[src/rtl/carrier_phase_pkg.sv]
// Shared types and helpers for the carrier-phase recovery loop.
package carrier_phase_pkg;

  typedef enum logic [1:0] {
    ST_IDLE  = 2'b00,
    ST_ACQ   = 2'b01,
    ST_TRACK = 2'b10
  } state_e;

  // Default loop gains, expressed as right-shift amounts.
  localparam int DEF_KP_ACQ = 4;
  localparam int DEF_KI_ACQ = 10;
  localparam int DEF_KP_TRK = 7;
  localparam int DEF_KI_TRK = 14;

  // Decision-directed phase error sgn(I)*Q - sgn(Q)*I, with sgn(0) = +1.
  // Operands arrive sign-extended to 32 bits; callers keep the low WIDTH+1 bits.
  function automatic logic signed [31:0] phase_err(input logic signed [31:0] i,
                                                   input logic signed [31:0] q);
    logic signed [31:0] a;
    logic signed [31:0] b;
    a = i[31] ? -q : q;
    b = q[31] ? -i : i;
    return a - b;
  endfunction

  // Signed add clamped to the range of a w-bit two's-complement word (w <= 62).
  function automatic logic signed [63:0] sat_add(input logic signed [63:0] a,
                                                 input logic signed [63:0] b,
                                                 input int unsigned w);
    logic signed [63:0] s;
    logic signed [63:0] hi;
    logic signed [63:0] lo;
    s  = a + b;
    hi = (64'sd1 <<< (w - 1)) - 64'sd1;
    lo = -hi - 64'sd1;
    if (s > hi)      return hi;
    else if (s < lo) return lo;
    else             return s;
  endfunction

endpackage

[src/rtl/cpc_loop_filter.sv]
// PI loop filter: saturating integrator plus a one-cycle proportional kick,
// with gains chosen by the acquire/track mode.
module cpc_loop_filter
  import carrier_phase_pkg::*;
#(
  parameter int PW     = 32,
  parameter int KP_ACQ = DEF_KP_ACQ,
  parameter int KI_ACQ = DEF_KI_ACQ,
  parameter int KP_TRK = DEF_KP_TRK,
  parameter int KI_TRK = DEF_KI_TRK
) (
  input  logic                 clk,
  input  logic                 rst_n,
  input  logic                 clr_i,
  input  logic                 upd_i,
  input  logic                 freeze_i,
  input  logic                 trk_i,
  input  logic signed [PW-1:0] e_ph_i,
  output logic signed [PW-1:0] integ_o,
  output logic signed [PW-1:0] prop_o
);

  logic signed [PW-1:0] integ_q, integ_d, prop_q, prop_d, inc;
  logic signed [63:0]   sum;
  logic                 unused_sum_hi;

  assign inc = trk_i ? (e_ph_i >>> KI_TRK) : (e_ph_i >>> KI_ACQ);
  assign sum = sat_add({{(64-PW){integ_q[PW-1]}}, integ_q},
                       {{(64-PW){inc[PW-1]}}, inc}, PW);
  assign unused_sum_hi = ^sum[63:PW];

  // Integrate on each unfrozen update; a clear wins over the update.
  always_comb begin
    integ_d = integ_q;
    prop_d  = '0;
    if (upd_i && !freeze_i) begin
      integ_d = sum[PW-1:0];
      prop_d  = trk_i ? (e_ph_i >>> KP_TRK) : (e_ph_i >>> KP_ACQ);
    end
    if (clr_i) integ_d = '0;
  end

  // Filter state registers.
  always_ff @(posedge clk or negedge rst_n) begin
    if (!rst_n) begin
      integ_q <= '0;
      prop_q  <= '0;
    end else begin
      integ_q <= integ_d;
      prop_q  <= prop_d;
    end
  end

  assign integ_o = integ_q;
  assign prop_o  = prop_q;

endmodule

[src/rtl/carrier_phase_ctrl.sv]
// Carrier-phase recovery controller: error stage, acquire/track FSM and NCO
// around a PI loop filter. Symbol strobe to phase correction is 3 clocks.
module carrier_phase_ctrl
  import carrier_phase_pkg::*;
#(
  parameter int WIDTH        = 16,
  parameter int PHASE_WIDTH  = 32,
  parameter int KP_ACQ       = DEF_KP_ACQ,
  parameter int KI_ACQ       = DEF_KI_ACQ,
  parameter int KP_TRK       = DEF_KP_TRK,
  parameter int KI_TRK       = DEF_KI_TRK,
  parameter int LOCK_THRESH  = 2048,
  parameter int LOCK_COUNT   = 64,
  parameter int UNLOCK_COUNT = 16,
  parameter int ACQ_TIMEOUT  = 4096
) (
  input  logic                          clk,
  input  logic                          rst_n,
  input  logic                          enable,
  input  logic                          freeze,
  input  logic signed [PHASE_WIDTH-1:0] freq_init,
  input  logic                          sym_valid_in,
  input  logic signed [WIDTH-1:0]       din_i,
  input  logic signed [WIDTH-1:0]       din_q,
  output logic [PHASE_WIDTH-1:0]        phase_out,
  output logic                          phase_valid,
  output logic                          locked,
  output logic                          acq_retry,
  output logic [1:0]                    state_out
);

  localparam int EW   = WIDTH + 1;
  localparam int SH   = PHASE_WIDTH - WIDTH - 1;
  localparam int CMAX = (LOCK_COUNT > UNLOCK_COUNT) ? LOCK_COUNT : UNLOCK_COUNT;
  localparam int CW   = $clog2(CMAX + 1);
  localparam int TW   = $clog2(ACQ_TIMEOUT + 1);

  state_e                        state_q, state_d;
  logic signed [PHASE_WIDTH-1:0] freq_q, freq_d, phase_q, phase_d, e_ph, integ, prop;
  logic signed [EW-1:0]          err_q, err_w;
  logic signed [31:0]            err32;
  logic                          unused_err_hi;
  logic [EW:0]                   err_abs;
  logic                          take, upd_q, upd, in_lock, integ_clr, retry_q, retry_d;
  logic [CW-1:0]                 cnt_q, cnt_d;   // lock count in ACQ, unlock count in TRACK
  logic [TW-1:0]                 to_q, to_d;

  assign err32 = phase_err({{(32-WIDTH){din_i[WIDTH-1]}}, din_i},
                           {{(32-WIDTH){din_q[WIDTH-1]}}, din_q});
  assign err_w         = err32[EW-1:0];
  assign unused_err_hi = ^err32[31:EW];
  assign take          = sym_valid_in && enable && (state_q != ST_IDLE);

  // Error stage: register the phase error of each accepted symbol.
  always_ff @(posedge clk or negedge rst_n) begin
    if (!rst_n) begin
      err_q <= '0;
      upd_q <= 1'b0;
    end else begin
      upd_q <= take;
      if (take) err_q <= err_w;
    end
  end

  assign e_ph    = {{(PHASE_WIDTH-EW){err_q[EW-1]}}, err_q} << SH;
  assign err_abs = err_q[EW-1] ? -{err_q[EW-1], err_q} : {err_q[EW-1], err_q};
  assign in_lock = err_abs < (EW+1)'(LOCK_THRESH);
  assign upd     = upd_q && !freeze;

  cpc_loop_filter #(
    .PW(PHASE_WIDTH), .KP_ACQ(KP_ACQ), .KI_ACQ(KI_ACQ), .KP_TRK(KP_TRK), .KI_TRK(KI_TRK)
  ) u_lf (
    .clk     (clk),
    .rst_n   (rst_n),
    .clr_i   (integ_clr),
    .upd_i   (upd_q && enable),
    .freeze_i(freeze),
    .trk_i   (state_q == ST_TRACK),
    .e_ph_i  (e_ph),
    .integ_o (integ),
    .prop_o  (prop)
  );

  // Acquire/track FSM with lock, unlock and timeout counters; enable low overrides all.
  always_comb begin
    state_d   = state_q;
    freq_d    = freq_q;
    cnt_d     = cnt_q;
    to_d      = to_q;
    retry_d   = 1'b0;
    integ_clr = 1'b0;
    case (state_q)
      ST_IDLE: begin
        integ_clr = 1'b1;
        if (enable) begin
          state_d = ST_ACQ;
          freq_d  = freq_init;
          cnt_d   = '0;
          to_d    = '0;
        end
      end
      ST_ACQ: if (upd) begin
        cnt_d = in_lock ? cnt_q + CW'(1) : '0;
        to_d  = to_q + TW'(1);
        if (in_lock && cnt_q == CW'(LOCK_COUNT - 1)) begin
          state_d = ST_TRACK;
          cnt_d   = '0;
          to_d    = '0;
        end else if (to_q == TW'(ACQ_TIMEOUT - 1)) begin
          retry_d   = 1'b1;
          integ_clr = 1'b1;
          cnt_d     = '0;
          to_d      = '0;
        end
      end
      ST_TRACK: if (upd) begin
        cnt_d = in_lock ? '0 : cnt_q + CW'(1);
        if (!in_lock && cnt_q == CW'(UNLOCK_COUNT - 1)) begin
          state_d = ST_ACQ;
          cnt_d   = '0;
          to_d    = '0;
        end
      end
      default: state_d = ST_IDLE;
    endcase
    if (!enable) begin
      state_d   = ST_IDLE;
      freq_d    = '0;
      cnt_d     = '0;
      to_d      = '0;
      retry_d   = 1'b0;
      integ_clr = 1'b1;
    end
  end

  // NCO: free-running modulo-2^PHASE_WIDTH accumulator outside IDLE.
  always_comb begin
    phase_d = phase_q + freq_q + integ + prop;
    if (!enable || state_q == ST_IDLE) phase_d = '0;
  end

  // Control and NCO registers.
  always_ff @(posedge clk or negedge rst_n) begin
    if (!rst_n) begin
      state_q <= ST_IDLE;
      freq_q  <= '0;
      phase_q <= '0;
      cnt_q   <= '0;
      to_q    <= '0;
      retry_q <= 1'b0;
    end else begin
      state_q <= state_d;
      freq_q  <= freq_d;
      phase_q <= phase_d;
      cnt_q   <= cnt_d;
      to_q    <= to_d;
      retry_q <= retry_d;
    end
  end

  assign phase_out   = phase_q;
  assign phase_valid = (state_q != ST_IDLE);
  assign locked      = (state_q == ST_TRACK);
  assign acq_retry   = retry_q;
  assign state_out   = state_q;

endmodule

[config.mk]
export PLATFORM = asap7
export DESIGN_NAME = carrier_phase_ctrl
export DESIGN_NICKNAME = d
export VERILOG_FILES = /design/src/rtl/carrier_phase_pkg.sv /design/src/rtl/cpc_loop_filter.sv /design/src/rtl/carrier_phase_ctrl.sv
export SDC_FILE = /design/constraint.sdc
export NUM_CORES = 1
export LEC_CHECK = 0
export BUFFER_PORTS_ARGS = -buffer_cell BUFx2_ASAP7_75t_R
export CORE_MARGIN = 1
export CORE_UTILIZATION = 62
export CORNER = BC
export CTS_CLUSTER_SIZE = 10
export DETAILED_ROUTE_END_ITERATION = 6
export HOLD_SLACK_MARGIN = 8.0
export PLACE_DENSITY = 0.8
export SLEW_MARGIN = 20
export SYNTH_ARGS = -nofsm -noshare
export SYNTH_HDL_FRONTEND = slang
export SYNTH_SLANG_ARGS = --single-unit
[constraint.sdc]
# times in ps, capacitances in fF
create_clock -name clk -period 720 [get_ports clk]
set_input_delay 36 -clock clk [delete_from_list [all_inputs] [get_ports clk]]
set_output_delay 36 -clock clk [all_outputs]
set_load 2 [all_outputs]
==> results.json, run 1 <==
{
  "status": "complete, no violations",
  "wl_mm": 3.720,
  "start_util": 0.6295,
  "synthAdderAreaFrac": 0.1065,
  "place_congestion": 0.6121,
  "die_y_um": 19.77,
  "synth-compound-area-share": 0.2137,
  "dr_wl_m4_um": 440,
  "rr_startpoint": "state_out[0]",
  "synthSimpleGateAreaFrac": 0.1750,
  "arrival_ps": 708,
  "ff_latch_area_sq_um": 59.52,
  "critPathMostFrequentCell": "AND2x2",
  "cts.sinks": 157,
  "crit_fanout": 23,
  "fin_crit_ps": 657.3,
  "maxSlewViolCount": 0,
  "synth_area_leaders": "DFFASRHQNx1, XNOR2x2, FAx1",
  "grt_max_degree": 95,
  "wl_per_cell_um": 1.959,
  "netlist.top_cell.by_area": "DFFASRHQNx1",
  "final_nets": 1886,
  "firstDrtPassIters": 4,
  "hold_start": "freq_init[4]",
  "cts_setup_buffers": 0,
  "wl_m2_mm": 1.309,
  "powerDensity_nw_per_um2": 10920,
  "root_buffer": "BUFx4",
  "pin_count": 106,
  "hold_viol_final": 0,
  "p_seq_frac": 0.196,
  "postCtsHoldBufs": 69,
  "clk_path_buf_depth": 2,
  "layout-drive-gt1-share": 0.4036,
  "power.internal_mw": 1.387,
  "postRouteAntennaNets": 0,
  "startpoint_type": "flip-flop",
  "cp_cell_sequence": "BUFx3, NAND2x1, OR3x1, FAx1, AO32x1, AO31x2, AOI211x1, OA31x2, OR4x1, AO211x2, AO211x2, AND2x2, OR3x1, AND2x2, OAI22x1, FAx1, OR2x2, AO21x1, BUFx6f, OA21x2, OAI21x1, AND2x2",
  "tritoncts": "done",
  "cts.reportedPaths.clkPinSlew_ps": 16,
  "fillers": 1592,
  "rsz0062_at_grt": "false",
  "power.net_switching_mw": 1.016,
  "diodes": 0,
  "cts_resized": 0,
  "cts_buffers": 17,
  "pwr-share-comb": 0.676,
  "synth_area_sq_um": 195.7,
  "skew_ps": 5.186,
  "synth-xor-area-share": 0.1255,
  "fmax_mhz": 1521,
  "drc": 0,
  "dp_hpwl_mm": 2.871,
  "die-area_sq_um": 390.7,
  "htree_num_levels": 4,
  "clk_latency_ps": 65,
  "relSlewSlack": 0.3750,
  "end_kind": "flip-flop",
  "ys_types": 39,
  "yosys_warnings": 1,
  "leakagePower_nw": 128.8,
  "multi_input_area_sq_um": 121.5,
  "hold_path.class": "in2reg",
  "hold_path_end": "freq_q[4]",
  "crit_path_max_incr_delay_ps": 74,
  "synth_comb_area_leader": "compound AO/OA/AOI/OAI gates",
  "reg2regPathDepth": 22,
  "cp.required_ps": 771,
  "timing.final.crit_share": 0.9129,
  "std_cell_rows": 65,
  "reg2reg_slack_ps": 63,
  "p_clk_frac": 0.128,
  "path_class": "reg2reg",
  "min_path_cells": 4,
  "tightest_slew_ps": 200.0,
  "route.m3.wl_mm": 1.905,
  "grt_pass1_wl_mm": 6.083,
  "grt_pass1_vias": 12670,
  "tns_ps": 0,
  "yosys.area.top_type_share": 0.3042,
  "drtIter0Drc": 311,
  "rr_endpoint": "u_lf.integ_o[1]",
  "vias_per_cell": 7.212,
  "grt_use_total": 0.1184,
  "holdWs_ps": 13.25,
  "yosysSeqAreaShare": 0.3042,
  "synthToLayoutAreaGrowth_pct": 12.47,
  "slowest_stage": "FAx1",
  "swShare": 0.4229,
  "ys_ff_latch": 157,
  "io_buffers": 105,
  "vdd_ir_drop_max_uv": 3666,
  "synthCells": 1467,
  "synth_ff_type": "DFFASRHQNx1",
  "via_count": 13700,
  "async_flop_share": 1.000,
  "drv_cap": 0,
  "coreArea_sq_um": 310.8,
  "overflow": 0,
  "avgSynthCellArea_sq_um": 0.1334,
  "setup_viol": 0,
  "die_w_um": 19.77
}
## synth_stat cells, types with 5 or more instances
| cell | n |
|---|---|
| AND2x2 | 65 |
| AND3x1 | 38 |
| AND4x1 | 8 |
| AO211x2 | 5 |
| AO21x1 | 100 |
| AOI211x1 | 12 |
| AOI21x1 | 15 |
| AOI22x1 | 20 |
| BUFx2 | 61 |
| BUFx3 | 5 |
| DFFASRHQNx1 | 157 |
| FAx1 | 61 |
| INVx1 | 215 |
| MAJx2 | 64 |
| NAND2x1 | 102 |
| NOR2x1 | 30 |
| OA211x2 | 50 |
| OA21x2 | 97 |
| OA31x2 | 7 |
| OAI21x1 | 50 |
| OR2x2 | 52 |
| OR3x1 | 47 |
| OR4x1 | 20 |
| OR5x1 | 6 |
| XNOR2x2 | 93 |
| XOR2x2 | 58 |
## cells in the final DEF (no fill, tap or decap), types with 7 or more instances in the layout
cell type / netlist / routed
TIEHIx1: 1 / 157
MAJx2: 64 / 64
NOR2x1: 30 / 30
BUFx2: 61 / 173
AND2x2: 65 / 65
AOI211x1: 12 / 12
OA21x2: 97 / 97
DFFASRHQNx1: 157 / 157
OR4x1: 20 / 20
XOR2x2: 58 / 58
OA211x2: 50 / 50
AOI22x1: 20 / 20
INVx1: 215 / 215
OR3x1: 47 / 47
OA31x2: 7 / 7
BUFx10: 0 / 16
AND4x1: 8 / 8
AO21x1: 100 / 100
OR2x2: 52 / 52
NAND2x1: 102 / 101
AND3x1: 38 / 38
FAx1: 61 / 61
AOI21x1: 15 / 15
XNOR2x2: 93 / 93
INVx4: 0 / 8
OAI21x1: 50 / 50
## stage by stage
step | worst slack [ps] | cells | util | instance area, sq um | total power [mW]
floorplan | 131.6 | 1623 | - | 202.5 | 1.935
global placement | 82.28 | 1797 | 0.6742 | 209.6 | 2.063
detailed placement | 73.75 | 1797 | 0.6742 | 209.6 | 2.082
CTS | 70.28 | 1898 | 0.7070 | 219.8 | 2.401
global route | 48.10 | 1899 | 0.7080 | 220.1 | 2.481
finish | 62.69 | 1899 | 0.7080 | 220.1 | 2.403
## sequential cells by signal (all words and copies together), names as in the netlist
name and count:
u_lf.integ_o 32, cnt_q 7, to_q 13, err_q 17, upd_q 1, phase_out 32
acq_retry 1, state_out 2, u_lf.prop_o 20, freq_q 32
## worst max-delay path by stage
stage / start / end / slack, ps / cells after the start
3_5_place_dp: state_out[0] / u_lf.integ_o[1] / 74 / 22
6_report: state_out[0] / u_lf.integ_o[1] / 63 / 22
4_1_cts: state_out[0] / u_lf.integ_o[1] / 70 / 22
3_3_place_gp: state_out[0] / u_lf.integ_o[1] / 82 / 22
5_1_grt: state_out[0] / u_lf.integ_o[1] / 48 / 22
2_1_floorplan: state_out[0] / u_lf.integ_o[27] / 132 / 24
## power by group through the flow
stage               clock (mW)  sequential [mW]  combinational, mW
floorplan                    0            0.434               1.50
global placement             0            0.474               1.59
detailed placement           0            0.475               1.61
CTS                      0.311            0.470               1.62
global route             0.320            0.477               1.68
finish                   0.308            0.471               1.62
## layout make-up
| cell class | count | area share |
|---|---|---|
| multi-input combinational | 1025 | 0.5522 |
| sequential | 157 | 0.2704 |
| timing repair buffer | 182 | 0.06247 |
| inverter | 216 | 0.04299 |
| tie | 157 | 0.03120 |
| clock buffer | 21 | 0.01901 |
| tap | 130 | 0.01722 |
| clock inverter | 11 | 0.004439 |
## worst max-delay path: cells and delay by family, from the launching register on
family                   cells  cell delay [ps]
adder cells (fa/ha/maj)      2              103
flip-flops                   1               66
AO/OA/AOI/OAI               10              222
buffers and inverters        2               72
AND/OR/NAND/NOR              8              170
## per-layer routing
metal  vias to the layer above  GRT usage  part of all wire
M3                         855     0.2488              0.51
M2                        7625     0.2811              0.35
M1                        5147          -                 -
M4                          67    0.02531              0.12
M5                           2    0.02213             0.017
M7                           -          0                 0
M6                           0          0                 0
## logic make-up (layout without fill, tap and decap cells)
group / Yosys count / in the layout
DFF: 157 / 157
buffers and inverters: 284 / 430
adders and majority gates: 125 / 125
and+or+nand+nor: 378 / 378
other: 1 / 157
xor gates and xnor gates: 153 / 153
AOI/OAI and AO/OA: 369 / 369
(Power assumes the default switching activity.)
==> run 2: changes to the inputs <==
--- a/config.mk
+++ b/config.mk
@@ -5,14 +5,14 @@
 export SDC_FILE = /design/constraint.sdc
 export NUM_CORES = 1
 export LEC_CHECK = 0
-export BUFFER_PORTS_ARGS = -buffer_cell BUFx2_ASAP7_75t_R
 export CORE_MARGIN = 1
-export CORE_UTILIZATION = 62
+export CORE_UTILIZATION = 65
 export CORNER = BC
 export CTS_CLUSTER_SIZE = 10
 export DETAILED_ROUTE_END_ITERATION = 6
+export DONT_BUFFER_PORTS = 1
 export HOLD_SLACK_MARGIN = 8.0
-export PLACE_DENSITY = 0.8
+export PLACE_DENSITY = 0.81
 export SLEW_MARGIN = 20
 export SYNTH_ARGS = -nofsm -noshare
 export SYNTH_HDL_FRONTEND = slang
==> run 2 against run 1 <==
- cell count down 3.5%
- sequential share of layout area up 0.53 points
- register-to-register slack better by 13 ps
- critical path type unchanged
- largest power group unchanged
==> results.json, run 2 (synthesis gave the netlist of run 1 again) <==
{
  "status": "complete, no violations",
  "layout_common_cells": "INVx1, DFFASRHQNx1, TIEHIx1",
  "start_util": 0.6657,
  "cts.sinks": 157,
  "io_buffers": 0,
  "place_congestion": 0.5930,
  "maxSlewViolCount": 0,
  "swShare": 0.4207,
  "rsz0062_at_grt": "false",
  "holdWs_ps": 12.64,
  "power.net_switching_mw": 1.004,
  "grt_pass1_vias": 12590,
  "grt_pass1_wl_mm": 6.088,
  "die-area_sq_um": 374.4,
  "cts.reportedPaths.clkPinSlew_ps": 13,
  "wl_per_cell_um": 2.043,
  "arrival_ps": 692,
  "layout-drive-gt1-share": 0.3820,
  "fin_crit_ps": 643.8,
  "hold_viol_final": 0,
  "grt_max_degree": 158,
  "wl_mm": 3.745,
  "final_common_cell": "INVx1",
  "powerDensity_nw_per_um2": 11060,
  "drc": 0,
  "end_kind": "flip-flop",
  "fillers": 1466,
  "vdd_ir_drop_max_uv": 4742,
  "pwr-share-comb": 0.671,
  "drtIter0Drc": 340,
  "clk_path_buf_depth": 2,
  "power.internal_mw": 1.382,
  "skew_ps": 4.669,
  "pin_count": 106,
  "final_cell_count_no_fill": 1833,
  "die_y_um": 19.35,
  "startpoint_type": "flip-flop",
  "p_seq_frac": 0.198,
  "via_count": 13520,
  "tns_ps": 0,
  "cp.required_ps": 768,
  "relSlewSlack": 0.5001,
  "overflow": 0,
  "setup_viol": 0,
  "root_buffer": "BUFx4",
  "coreArea_sq_um": 293.9,
  "die_w_um": 19.35,
  "cts_buffers": 17,
  "dp_hpwl_mm": 2.811,
  "vias_per_cell": 7.378,
  "firstDrtPassIters": 4,
  "std_cell_rows": 63,
  "diodes": 0,
  "utilization": 0.7344,
  "htree_num_levels": 4,
  "final_nets": 1826,
  "tritoncts": "done",
  "drv_cap": 0,
  "timing.final.crit_share": 0.8942,
  "path_class": "reg2reg",
  "hold_path.class": "in2reg",
  "tightest_slew_ps": 160.0,
  "fmax_mhz": 1553,
  "grt_use_total": 0.1255,
  "p_clk_frac": 0.131,
  "postRouteAntennaNets": 0,
  "synthToLayoutAreaGrowth_pct": 10.31,
  "clk_latency_ps": 64,
  "numPlacedInstances": 1687,
  "crit_fanout": 20,
  "leakagePower_nw": 126.4
}
==> run 2: what timing repair did <==
| item | CTS | global route |
|---|---|---|
| hold endpoints to repair | 217 | 38 |
| endpoints found under the setup margin | 0 | 0 |
| setup buffers | 0 | 0 |
| hold buffers | 111 | 3 |
==> run 2: power groups by stage <==
| stage | Clock, mW | Sequential [mW] | Combinational (mW) |
|---|---|---|---|
| after CTS | 0.315 | 0.471 | 1.59 |
| after global routing | 0.324 | 0.478 | 1.66 |
| after global placement | 0 | 0.475 | 1.55 |
| final | 0.312 | 0.473 | 1.60 |
| after detailed placement | 0 | 0.476 | 1.56 |
| after floorplan | 0 | 0.434 | 1.50 |
==> run 2: stage by stage <==
stage	setup slack, ps	cell area [sq um]	power, mW
floorplan	131.6	202.5	1.935
global placement	93.86	201.6	2.024
detailed placement	89.67	201.6	2.040
CTS	83.99	215.0	2.380
global route	58.59	215.9	2.463
finish	76.17	215.9	2.386
==> run 2: worst max-delay path, stage by stage (launching register included) <==
cell,delay [ps]
DFFASRHQNx1,68
INVx1,13
BUFx3,30
NAND2x1,11
OR3x1,27
FAx1,30
AO32x1,29
AO31x2,19
AOI211x1,17
OA31x2,21
OR4x1,32
AO211x2,22
AO211x2,21
AND2x2,20
OR3x1,20
AND2x2,15
OAI22x1,12
FAx1,75
XNOR2x2,36
NOR2x1,60
AO21x1,25
OA21x2,16
==> run 2: area by class of cell <==
cell class,instances,area [sq um],share of cell area
inverters,216,9.462,0.04384
clock buffers,23,4.549,0.02107
well taps,126,3.674,0.01702
tie cells,157,6.867,0.03181
clock inverters,7,0.6124,0.002837
repair buffers,122,9.637,0.04465
multi-input cells,1025,121.5,0.5631
flip-flops and latches,157,59.52,0.2757
==> run 2: final timing paths <==
check	start	endpoint	depth (start not counted)	slack, ps
max in group asynchronous	rst_n	phase_out[22]	5	611
min in group asynchronous	rst_n	u_lf.prop_o[30]	4	13
worst max register to register	state_out[1]	u_lf.integ_o[2]	21	76
worst max-delay path	state_out[1]	u_lf.integ_o[2]	21	76
worst min register to register	to_q[12]	to_q[12]	2	46
worst min-delay path	freeze	state_out[0]	3	13
==> run 2: metal layers <==
metal | vias up | part of all wire | routed length, um | global-route usage
M7 | - | 0 | 0 | 0
M6 | 0 | 0 | 0 | 0
M5 | 0 | 0.025 | 93 | 0.02439
M4 | 93 | 0.12 | 466 | 0.03415
M3 | 905 | 0.51 | 1918 | 0.2610
M2 | 7505 | 0.34 | 1267 | 0.2936
M1 | 5020 | - | - | -
==> run 3: changes to the inputs <==
--- a/config.mk
+++ b/config.mk
@@ -6,13 +6,13 @@
 export NUM_CORES = 1
 export LEC_CHECK = 0
 export CORE_MARGIN = 1
-export CORE_UTILIZATION = 65
+export CORE_UTILIZATION = 60
 export CORNER = BC
 export CTS_CLUSTER_SIZE = 10
 export DETAILED_ROUTE_END_ITERATION = 6
 export DONT_BUFFER_PORTS = 1
 export HOLD_SLACK_MARGIN = 8.0
-export PLACE_DENSITY = 0.81
+export PLACE_DENSITY = 0.75
 export SLEW_MARGIN = 20
 export SYNTH_ARGS = -nofsm -noshare
 export SYNTH_HDL_FRONTEND = slang
==> constraint.sdc (replaced) <==
# times in ps, capacitances in fF
create_clock -name clk -period 830 [get_ports clk]
set_input_delay 41.5 -clock clk [delete_from_list [all_inputs] [get_ports clk]]
set_output_delay 41.5 -clock clk [all_outputs]
set_load 2 [all_outputs]
==> run 3 against run 2 <==
- non-clock buffer count down 6
- die area up 7.5%
- first-iteration DRC count down 18%
- register-to-register slack better by 79 ps
- critical path type unchanged
==> results.json, run 3 (synthesis gave the netlist of run 1 again) <==
{
  "status": "complete, no violations",
  "start_util": 0.6107,
  "fmax_mhz": 1482,
  "wl_m2_mm": 1.344,
  "synthToLayoutAreaGrowth_pct": 10.23,
  "place_congestion": 0.5963,
  "drtIter0Drc": 279,
  "final_common_cell": "INVx1",
  "route.m3.wl_mm": 1.933,
  "cts.reportedPaths.clkPinSlew_ps": 12,
  "leakagePower_nw": 126.0,
  "crit_path_max_incr_delay_ps": 78,
  "tightest_slew_ps": 184.7,
  "clk_latency_ps": 65,
  "die-area_sq_um": 402.4,
  "tritoncts": "done",
  "final_nets": 1820,
  "rr_startpoint": "state_out[1]",
  "fillers": 1754,
  "hold_path.class": "in2reg",
  "pin_count": 106,
  "place_ws_ps": 168.3,
  "drv_cap": 0,
  "tns_ps": 0,
  "htree_num_levels": 4,
  "diodes": 0,
  "std_cell_rows": 66,
  "relSlewSlack": 0.4229,
  "grt_pass1_vias": 12550,
  "drc": 0,
  "powerDensity_nw_per_um2": 9596,
  "dr_wl_m4_um": 398,
  "cts_buffers": 17,
  "slowest_stage": "FAx1",
  "via_count": 13450,
  "die_w_um": 20.06,
  "vias_per_cell": 7.330,
  "io_buffers": 0,
  "skew_ps": 4.562,
  "maxSlewViolCount": 0,
  "dp_hpwl_mm": 2.855,
  "crit_fanout": 20,
  "startpoint_type": "flip-flop",
  "path_class": "reg2reg",
  "layout_common_cells": "INVx1, DFFASRHQNx1, TIEHIx1",
  "vdd_ir_drop_max_uv": 2775,
  "overflow": 0,
  "min_path_cells": 4,
  "firstDrtPassIters": 4,
  "end_kind": "flip-flop",
  "wl_per_cell_um": 2.055,
  "timing.final.crit_share": 0.8132,
  "hold_path_end": "u_lf.integ_o[0]",
  "reg2regPathDepth": 20,
  "clk_path_buf_depth": 2,
  "fin_ws_ps": 155.1,
  "die_y_um": 20.06,
  "root_buffer": "BUFx4",
  "postRouteAntennaNets": 0,
  "grt_max_degree": 158,
  "wl_mm": 3.771,
  "fin_crit_ps": 674.9,
  "grt_use_total": 0.1154,
  "coreArea_sq_um": 320.4,
  "hold_viol_final": 0,
  "cp_cell_sequence": "INVx1, NAND2x1, OR3x1, FAx1, AO32x1, AO31x2, AOI211x1, OA31x2, OR4x1, AO211x2, AO211x2, AND2x2, OR3x1, AND2x2, OAI22x1, FAx1, XNOR2x2, NOR2x1, AO21x1, OA21x2",
  "arrival_ps": 724,
  "cp.required_ps": 879,
  "reg2reg_slack_ps": 155,
  "cts.sinks": 157,
  "utilization": 0.6731,
  "layout-drive-gt1-share": 0.3805,
  "grt_pass1_wl_mm": 6.123,
  "rsz0062_at_grt": "false",
  "rr_endpoint": "u_lf.integ_o[2]",
  "setup_viol": 0,
  "hold_start": "freeze"
}
## run 3: cell type report
cell class | instances | area (sq um) | share of cell area
Clock buffer | 25 | 4.739 | 0.02197
Inverter | 216 | 9.462 | 0.04387
Timing Repair Buffer | 116 | 9.127 | 0.04231
Tie cell | 157 | 6.867 | 0.03184
Tap cell | 132 | 3.849 | 0.01785
Multi-Input combinational cell | 1025 | 121.5 | 0.5635
Sequential cell | 157 | 59.52 | 0.2759
Clock inverter | 7 | 0.5978 | 0.002771
## run 3: layer usage
metal  vias up  part of all wire  GRT usage
M1        5011                 -          -
M2        7565              0.36     0.2699
M3         788              0.51     0.2392
M4          87              0.11    0.03068
M5           0             0.025    0.02348
M6           0                 0          0
M7           -                 0          0
## run 3: power by group
part | total, mW | switching [mW] | internal [mW]
sequential | 0.410 | 0.0986 | 0.312
clock | 0.276 | 0.114 | 0.162
combinational | 1.38 | 0.655 | 0.728
total | 2.07 | 0.867 | 1.20
## run 3: worst max-delay path by stage
stage                      start          endpoint  slack [ps]  cells past startpoint
CTS                 state_out[1]   u_lf.integ_o[2]         162                     20
global placement    state_out[1]   u_lf.integ_o[2]         178                     20
detailed placement  state_out[1]   u_lf.integ_o[2]         168                     20
global route        state_out[1]   u_lf.integ_o[2]         137                     20
finish              state_out[1]   u_lf.integ_o[2]         155                     20
floorplan           state_out[0]  u_lf.integ_o[27]         242                     24
## run 3: repair_timing
item / in CTS / in global routing
setup buffers: 0 / 0
hold buffers: 106 / 3
hold endpoints to repair: 210 / 11
## run 3: worst max-delay path, delay by kind of cell (launching register included)
family	cells	cell delay, ps
compound gates	9	181
xor+xnor	1	37
fa+ha+maj	2	108
buf+inv	1	69
flops	1	68
simple gates	7	189
## run 3: through the flow
stage	hold WS (ps)	instance area, sq um	power [mW]	std cells
5_1_grt	8.100	215.7	2.139	1835
4_1_cts	8.039	214.8	2.068	1830
6_report	10.16	215.7	2.070	1835
3_5_place_dp	36.96	201.7	1.769	1692
3_3_place_gp	38.10	201.7	1.755	1692
2_1_floorplan	24.60	202.5	1.679	1623
